## config.mk

```make
export PLATFORM = ihp-sg13g2
export DESIGN_NAME = hazard_ctrl_unit
export DESIGN_NICKNAME = d
export VERILOG_FILES = /design/src/rtl/cpu_types_pkg.sv /design/src/rtl/fwd_select.sv /design/src/rtl/hazard_ctrl_unit.sv
export SDC_FILE = /design/constraint.sdc
export NUM_CORES = 1
export LEC_CHECK = 0
export BUFFER_PORTS_ARGS = -buffer_cell sg13g2_buf_2
export CAP_MARGIN = 30
export CORE_AREA = 30 30 93 96
export CTS_CLUSTER_DIAMETER = 120
export DETAILED_ROUTE_END_ITERATION = 16
export DIE_AREA = 0 0 123 126
export PLACE_DENSITY = 0.63
export SYNTH_ARGS = -nofsm -noshare
export SYNTH_HDL_FRONTEND = slang
export SYNTH_SLANG_ARGS = --single-unit
export TNS_END_PERCENT = 50
```

## constraint.sdc

```tcl
create_clock -name CLK -period 1.2 [get_ports CLK]
set_input_delay 0.12 -clock CLK [delete_from_list [all_inputs] [get_ports CLK]]
set_output_delay 0.12 -clock CLK [all_outputs]
set_load 0.1 [all_outputs]
```

## src/rtl/cpu_types_pkg.sv

```systemverilog
// Shared pipeline-control types: forwarding selects and hazard-unit FSM states.
package cpu_types_pkg;

  typedef enum logic [1:0] {
    FWD_NONE = 2'b00,
    FWD_MEM  = 2'b01,
    FWD_WB   = 2'b10
  } fwd_sel_t;

  typedef enum logic [1:0] {
    RUN,
    LDSTALL,
    HALTED
  } hu_state_t;

  localparam int unsigned CNT_W = 3;

endpackage

```

## src/rtl/fwd_select.sv

```systemverilog
// Picks the youngest in-flight producer of one EX source register; r0 is never forwarded.
module fwd_select
  import cpu_types_pkg::*;
#(
  parameter int unsigned REG_AW = 5
) (
  input  logic [REG_AW-1:0] src,
  input  logic [REG_AW-1:0] wsel_mem,
  input  logic              wen_mem,
  input  logic [REG_AW-1:0] wsel_wb,
  input  logic              wen_wb,
  output fwd_sel_t          sel
);
  always_comb begin
    sel = FWD_NONE;
    if (wen_mem && (wsel_mem != '0) && (wsel_mem == src)) begin
      sel = FWD_MEM;
    end else if (wen_wb && (wsel_wb != '0) && (wsel_wb == src)) begin
      sel = FWD_WB;
    end
  end
endmodule

```

## src/rtl/hazard_ctrl_unit.sv

```systemverilog
// 5-stage pipeline hazard controller: latch enables/flushes, multi-cycle load-use stall,
// cache-miss freeze, branch flush and sticky halt, plus EX operand forwarding selects.
module hazard_ctrl_unit
  import cpu_types_pkg::*;
#(
  parameter int unsigned REG_AW         = 5,
  parameter int unsigned LOAD_USE_STALL = 1,
  parameter int unsigned BR_STAGE       = 3
) (
  input  logic              CLK,
  input  logic              RST,
  input  logic              ihit,
  input  logic              dhit,
  input  logic              dmem_req,
  input  logic [REG_AW-1:0] rs_id,
  input  logic [REG_AW-1:0] rt_id,
  input  logic [REG_AW-1:0] rs_ex,
  input  logic [REG_AW-1:0] rt_ex,
  input  logic [REG_AW-1:0] wsel_ex,
  input  logic              wen_ex,
  input  logic              memren_ex,
  input  logic [REG_AW-1:0] wsel_mem,
  input  logic              wen_mem,
  input  logic [REG_AW-1:0] wsel_wb,
  input  logic              wen_wb,
  input  logic              branch_taken,
  input  logic              halt,
  output logic              pc_en,
  output logic              ifid_en,
  output logic              idex_en,
  output logic              exmem_en,
  output logic              memwb_en,
  output logic              flush_ifid,
  output logic              flush_idex,
  output logic              flush_exmem,
  output fwd_sel_t          fwd_a,
  output fwd_sel_t          fwd_b,
  output logic              halted
);
  hu_state_t        state_q, state_d;
  logic [CNT_W-1:0] cnt_q, cnt_d;
  fwd_sel_t         fwd_a_raw, fwd_b_raw;
  logic             load_use;

  fwd_select #(.REG_AW(REG_AW)) u_fwd_a (
    .src(rs_ex), .wsel_mem(wsel_mem), .wen_mem(wen_mem),
    .wsel_wb(wsel_wb), .wen_wb(wen_wb), .sel(fwd_a_raw)
  );

  fwd_select #(.REG_AW(REG_AW)) u_fwd_b (
    .src(rt_ex), .wsel_mem(wsel_mem), .wen_mem(wen_mem),
    .wsel_wb(wsel_wb), .wen_wb(wen_wb), .sel(fwd_b_raw)
  );

  assign fwd_a = RST ? FWD_NONE : fwd_a_raw;
  assign fwd_b = RST ? FWD_NONE : fwd_b_raw;

  assign load_use = memren_ex && wen_ex && (wsel_ex != '0) &&
                    ((wsel_ex == rs_id) || (wsel_ex == rt_id));

  // Prioritised event decode: outputs for this cycle and the next FSM state.
  always_comb begin
    pc_en       = 1'b0;
    ifid_en     = 1'b0;
    idex_en     = 1'b0;
    exmem_en    = 1'b0;
    memwb_en    = 1'b0;
    flush_ifid  = 1'b0;
    flush_idex  = 1'b0;
    flush_exmem = 1'b0;
    halted      = 1'b0;
    state_d     = state_q;
    cnt_d       = cnt_q;
    if (RST) begin
      state_d = RUN;
      cnt_d   = '0;
    end else if (state_q == HALTED) begin
      halted = 1'b1;
    end else if (halt) begin
      state_d = HALTED;
    end else if (dmem_req && !dhit) begin
      // Frozen: everything holds, including a pending load-use count.
      state_d = state_q;
    end else if (branch_taken) begin
      {pc_en, ifid_en, idex_en, exmem_en, memwb_en} = 5'b11111;
      flush_ifid  = 1'b1;
      flush_idex  = 1'b1;
      flush_exmem = (BR_STAGE == 3);
      state_d     = RUN;
      cnt_d       = '0;
    end else if ((state_q == LDSTALL) || load_use) begin
      {idex_en, exmem_en, memwb_en} = 3'b111;
      flush_idex = 1'b1;
      if (state_q == LDSTALL) begin
        if (cnt_q <= CNT_W'(1)) begin
          state_d = RUN;
          cnt_d   = '0;
        end else begin
          cnt_d = cnt_q - CNT_W'(1);
        end
      end else if (LOAD_USE_STALL > 1) begin
        state_d = LDSTALL;
        cnt_d   = CNT_W'(LOAD_USE_STALL - 1);
      end
    end else if (!ihit) begin
      {ifid_en, idex_en, exmem_en, memwb_en} = 4'b1111;
      flush_ifid = 1'b1;
    end else begin
      {pc_en, ifid_en, idex_en, exmem_en, memwb_en} = 5'b11111;
    end
  end

  always_ff @(posedge CLK) begin
    if (RST) begin
      state_q <= RUN;
      cnt_q   <= '0;
    end else begin
      state_q <= state_d;
      cnt_q   <= cnt_d;
    end
  end

endmodule

```

==> metrics, run 1 <==
fin crit period 1.12 ns; Sequential Power Share 0.189; drt pass-1 iters 4; Crit Path Max Fanout 3; max-fanout violation count 0; Worst-Skew Late Latency 0 ns; initial antenna violation count 0; largest registers state_q x1; # rows 17; tap cells 0; CORE AREA 0.00401 mm²; die height 126 µm; Antenna diodes 0; final cycle utilization of the critical path 0.936; routed wl Metal3 ~2200 µm; WL final 4250 µm; Comb power 208 µW; overflow left after global routing 0; Post-CTS Setup Repair Bufs 0; power density over the cells 180 mW/mm²; top cells by count, synth xor2_1 (21), nor2_1 (10), xnor2_1 (9); Die W 123 µm; static leakage 0.168 µW; Via density 5.21; Setup violations, final 0; YS warnings 1; Seq/Total Area, Yosys 0.0552; Biggest register state_q; fraction of layout cells with a size suffix above 1 0.455; Max Clock Skew 0 ns; Metal2 WL 1940 µm; worst relative slew slack 0.909; Worst Max-Slew Pin Slew between 0.2 and 0.25 ns; area fraction of the dominant cell type after synthesis 0.344; filler cell count in the final layout between 200 and 300; Global Route Usage Sum 0.0348; Metal4 WL 84 µm; Finished Cell Area about 0.0014 mm²; max FFs per register 1; flop-to-flop setup slack 0.81 ns; most common cell in the synthesized netlist xor2_1; Final Power 257 µW; area grow syn2layout 60.5%; vias 688; max-cap violations 0; unrepaired setup endpoints after global routing no; worst vdd ir 597 µV; placed cell count roughly 130; Final GP Congestion 0.605; Non-Filler Instances roughly 130; synthesized net count 122; critical path class input pin to output pin; combinational power share 0.811; DRT iter0 DRCs 43; pin count of the biggest net entering global routing 7; DP HPWL 3990 µm; CP arrival 1.00 ns; post-route setup TNS 0 ns; cell-internal power 137 µW; ANT nets after route 0; placed inst area roughly 0.0014 mm²; area leader, netlist xor2_1; Worst-path clk slew 0 ns; nets 180; Initial Util 0.221; die area 0.0155 mm²; number of distinct library cells after synthesis 19; number of synthesized register bits 1; sw frac 0.464; Synth Cell Area 887 µm²; Hold Vio Cnt, Final 0; Ports 59; highest-power group combinational cells; Main synth FF type dfrbpq_1; crit path capture type output pin; f_max slightly below 0.9 GHz; hold crit path type input pin to flop; Worst EP required roughly 1.1 ns; Flop+latch power 48.4 µW; drt wl/cell 32.2 µm; Final Max Slew Viols 0; Worst setup SP type input pin; top cells by area, synth xor2_1 (34%), xnor2_1 (15%), nor2_1 (8.2%); Hold Crit Depth 2; Psw 119 µW; post-synthesis cell count 76; Avg Cell Area, Syn ~12 µm²; vias in the first global route 753; r2r worst-path depth 2; first-pass GRT wire length 5850 µm; DRC errors left 0; Port Buffers 58; status finished, final reports clean
## layout by cell type, fill, tap and decap left out
| cell type | synthesis | routed |
|---|---|---|
| inv_2 | 0 | 1 |
| xnor2_1 | 9 | 9 |
| nand2b_1 | 1 | 1 |
| and4_1 | 1 | 1 |
| nor3_1 | 2 | 2 |
| nor4_1 | 5 | 5 |
| nand2_1 | 2 | 2 |
| buf_2 | 0 | 56 |
| o21ai_1 | 3 | 3 |
| nor2_2 | 0 | 1 |
| buf_4 | 0 | 1 |
| tiehi | 1 | 1 |
| buf_8 | 0 | 1 |
| dfrbpq_1 | 1 | 1 |
| nor2_1 | 10 | 9 |
| or4_1 | 3 | 3 |
| inv_1 | 3 | 2 |
| and2_1 | 1 | 1 |
| nor2b_1 | 4 | 4 |
| xor2_1 | 21 | 21 |
| a22oi_1 | 1 | 1 |
| nand3_1 | 3 | 3 |
| a21oi_1 | 3 | 3 |
## cells by family after synthesis
kind of cell / after synthesis / synth area share
DFF: 1 / 0.0552
xor gates and xnor gates: 30 / 0.491
and+or+nand+nor: 32 / 0.337
AOI/OAI and AO/OA: 7 / 0.0736
buffers and inverters: 5 / 0.0348
other: 1 / 0.00818
## timing repair
item / CTS / global route
setup endpoints to repair: 0 / 1
gates resized for setup: 0 / 1
hold buffers: 0 / 0
## critical path: stages
cell and delay, ns:
buf_2 0.07, or4_1 0.20, o21ai_1 0.15, nor4_1 0.09, nand3_1 0.07, and2_1 0.09
buf_2 0.21
## layout make-up
class,instances,area (µm²),share of cell area
inverter,3,18.1,0.0127
multi-input combinational,69,804,0.564
sequential,1,49.0,0.0344
tie,1,7.26,0.00510
timing repair buffer,58,546,0.383
## power groups by stage
stage / sequential, µW / combinational [µW] / clock [µW]
2_1_floorplan: 48.2 / 116 / 0
3_3_place_gp: 48.3 / 202 / 0
3_5_place_dp: 48.4 / 208 / 0
4_1_cts: 48.4 / 208 / 0
5_1_grt: 48.7 / 222 / 0
## stage by stage
| step | utilization | setup slack, ns | hold WS, ns |
|---|---|---|---|
| after global placement | 0.354 | 0.104 | 0.292 |
| after global routing | 0.355 | 0.0106 | 0.311 |
| final | 0.355 | 0.0765 | 0.285 |
| after CTS | 0.354 | 0.0840 | 0.293 |
| after detailed placement | 0.354 | 0.0879 | 0.292 |
| after floorplan | - | -0.0736 | 0.176 |
## routing by layer
layer,GRT usage,part of all wire
Metal2,0.0753,0.46
Metal5,0,0
Metal3,0.0648,0.52
Metal4,0,0.020
## worst paths after layout
check	endpoint	from
hold reg to reg	state_q[1]	state_q[1]
setup / recovery	fwd_a[1]	wsel_mem[2]
hold / removal	state_q[1]	RST
setup reg to reg	state_q[1]	state_q[1]
Power figures use the tool's default switching activity.
==> inputs of run 2 (changes only) <==
--- a/config.mk
+++ b/config.mk
@@ -11,7 +11,7 @@
 export CTS_CLUSTER_DIAMETER = 120
 export DETAILED_ROUTE_END_ITERATION = 16
 export DIE_AREA = 0 0 123 126
-export PLACE_DENSITY = 0.63
+export PLACE_DENSITY = 0.61
 export SYNTH_ARGS = -nofsm -noshare
 export SYNTH_HDL_FRONTEND = slang
 export SYNTH_SLANG_ARGS = --single-unit
==> run 2 against run 1 <==
Net effect:
- core utilization is the same
- first-iteration DRC count decreased by 37%
- sequential power hardly changed
- worst setup slack better by 0.016 ns
- critical path depth did not move
- flip-flop and latch count stayed put
- worst hold slack gained 0.0025 ns
- combinational power hardly changed
- maximum frequency up 1.4%
- design area stayed put
- final cell count did not move
- die area unchanged
- highest routed layer unchanged
==> metrics, run 2 (same netlist as run 1, synthesis figures left out) <==
status finished, final reports clean; critical path's slowest cell nor4_1; DRT iter0 DRCs 27; drt pass-1 iters 4; Metal2 WL 1940 µm; post-route setup TNS 0 ns; WL final 4060 µm; CP Launch Point wsel_mem[0]; Port Buffers 58; Comb power about 210 µW; nets 180; Final Power 255 µW; initial antenna violation count 0; commonest non-fill, non-tap cell in the layout buf_2; Worst Hold Launch RST; ANT nets after route 0; worst vdd ir 575 µV; most frequent cells in the layout buf_2 (56), xor2_1 (21), xnor2_1 (9), nor2_1 (9), nor4_1 (5); reg2reg start state_q[1]; Sequential Power Share 0.190; Final GP Congestion 0.589; Antenna diodes 0; routed wl Metal3 2080 µm; Worst setup SP type input pin; unrepaired setup endpoints after global routing no; tap cells 0; power density over the cells 179 mW/mm²; Die W 123 µm; Global Route Usage Sum 0.0334; Via density 5.03; Ports 59; cell-internal power ~140 µW; CORE AREA 0.00401 mm²; Biggest register state_q; fraction of layout cells with a size suffix above 1 0.455; Worst Max-Slew Pin Slew 0.225 ns; # rows 17; Worst EP required 1.08 ns; Psw 118 µW; Final Max Slew Viols 0; highest-power group combinational cells; max-cap violations 0; Initial Util 0.221; worst relative slew slack 0.910; largest registers state_q x1; first-pass GRT wire length 5620 µm; CP peak stage delay ~0.20 ns; worst path cell trace buf_2 > or4_1 > o21ai_1 > nor4_1 > nand3_1 > nor2_1 > buf_4; Worst Setup Slack, final just over 0.09 ns; Crit Path Max Fanout 3; Worst-Skew Late Latency 0 ns; CP arrival 0.99 ns; DP HPWL 3870 µm; drt wl/cell 30.8 µm; sw frac 0.461; crit path capture type output pin; filler cell count in the final layout 284; max-fanout violation count 0; Setup violations, final 0; f_max 0.903 GHz; static leakage roughly 0.17 µW; max FFs per register 1; die height 126 µm; Hold Vio Cnt, Final 0; pre-CTS WS 0.0676 ns; pin count of the biggest net entering global routing 7; final cycle utilization of the critical path 0.923; vias in the first global route approximately 700; DRC errors left 0; Metal4 WL 40 µm; hold crit path type input pin to flop; Worst-path clk slew 0 ns; combinational power share 0.809; critical path class input pin to output pin; area grow syn2layout 60.5%; vias 664; Post-CTS Setup Repair Bufs 0; Flop+latch power 48.5 µW; overflow left after global routing 0; fin crit period 1.11 ns; die area between 0.015 and 0.02 mm²; Max Clock Skew 0 ns
[run 2: cell counts in the layout (fill, tap and decap cells not counted)]
No cell type changed its count.
[run 2: what timing repair did]
item,4_1_cts,5_1_grt
hold buffers,0,0
setup endpoints to repair,0,1
gates resized for setup,0,1
[run 2: stage by stage]
stage | utilization | std cells | instance area, µm² | hold slack, ns
after floorplan | - | 76 | 893 | 0.176
after global placement | 0.354 | 132 | 1420 | 0.291
after detailed placement | 0.354 | 132 | 1420 | 0.299
after CTS | 0.354 | 132 | 1420 | 0.298
after global routing | 0.355 | 132 | 1420 | 0.306
final | 0.355 | 132 | 1420 | 0.288
[run 2: final timing paths]
kind	endpoint	slack, ns	cells past startpoint
max	fwd_b[0]	0.09	7
min	state_q[1]	0.29	2
max reg2reg	state_q[1]	0.81	2
min reg2reg	state_q[1]	0.31	2
[run 2: critical path, delay by kind of cell]
| kind | cells | cell delay [ns] |
|---|---|---|
| and+or+nand+nor | 4 | 0.53 |
| buffers and inverters | 2 | 0.26 |
| AOI/OAI and AO/OA | 1 | 0.07 |
[run 2: per-layer routing]
metal	vias up	global-route usage	part of all wire
Metal1	366	-	-
Metal2	292	0.0738	0.48
Metal3	6	0.0612	0.51
Metal4	0	0	0.0098
Metal5	-	0	0
[run 2: final cells by class]
| cell class | instances | area, µm² | area share |
|---|---|---|---|
| flip-flops and latches | 1 | 49.0 | 0.0344 |
| inverters | 3 | 18.1 | 0.0127 |
| tie cells | 1 | 7.26 | 0.00510 |
| multi-input cells | 69 | 804 | 0.564 |
| repair buffers | 58 | 546 | 0.383 |
[run 2: power by group through the flow]
stage / sequential, µW / clock (µW) / combinational [µW]
2_1_floorplan: 48.2 / 0 / 116
3_3_place_gp: 48.4 / 0 / 201
3_5_place_dp: 48.5 / 0 / 206
4_1_cts: 48.5 / 0 / 207
5_1_grt: 48.7 / 0 / 218
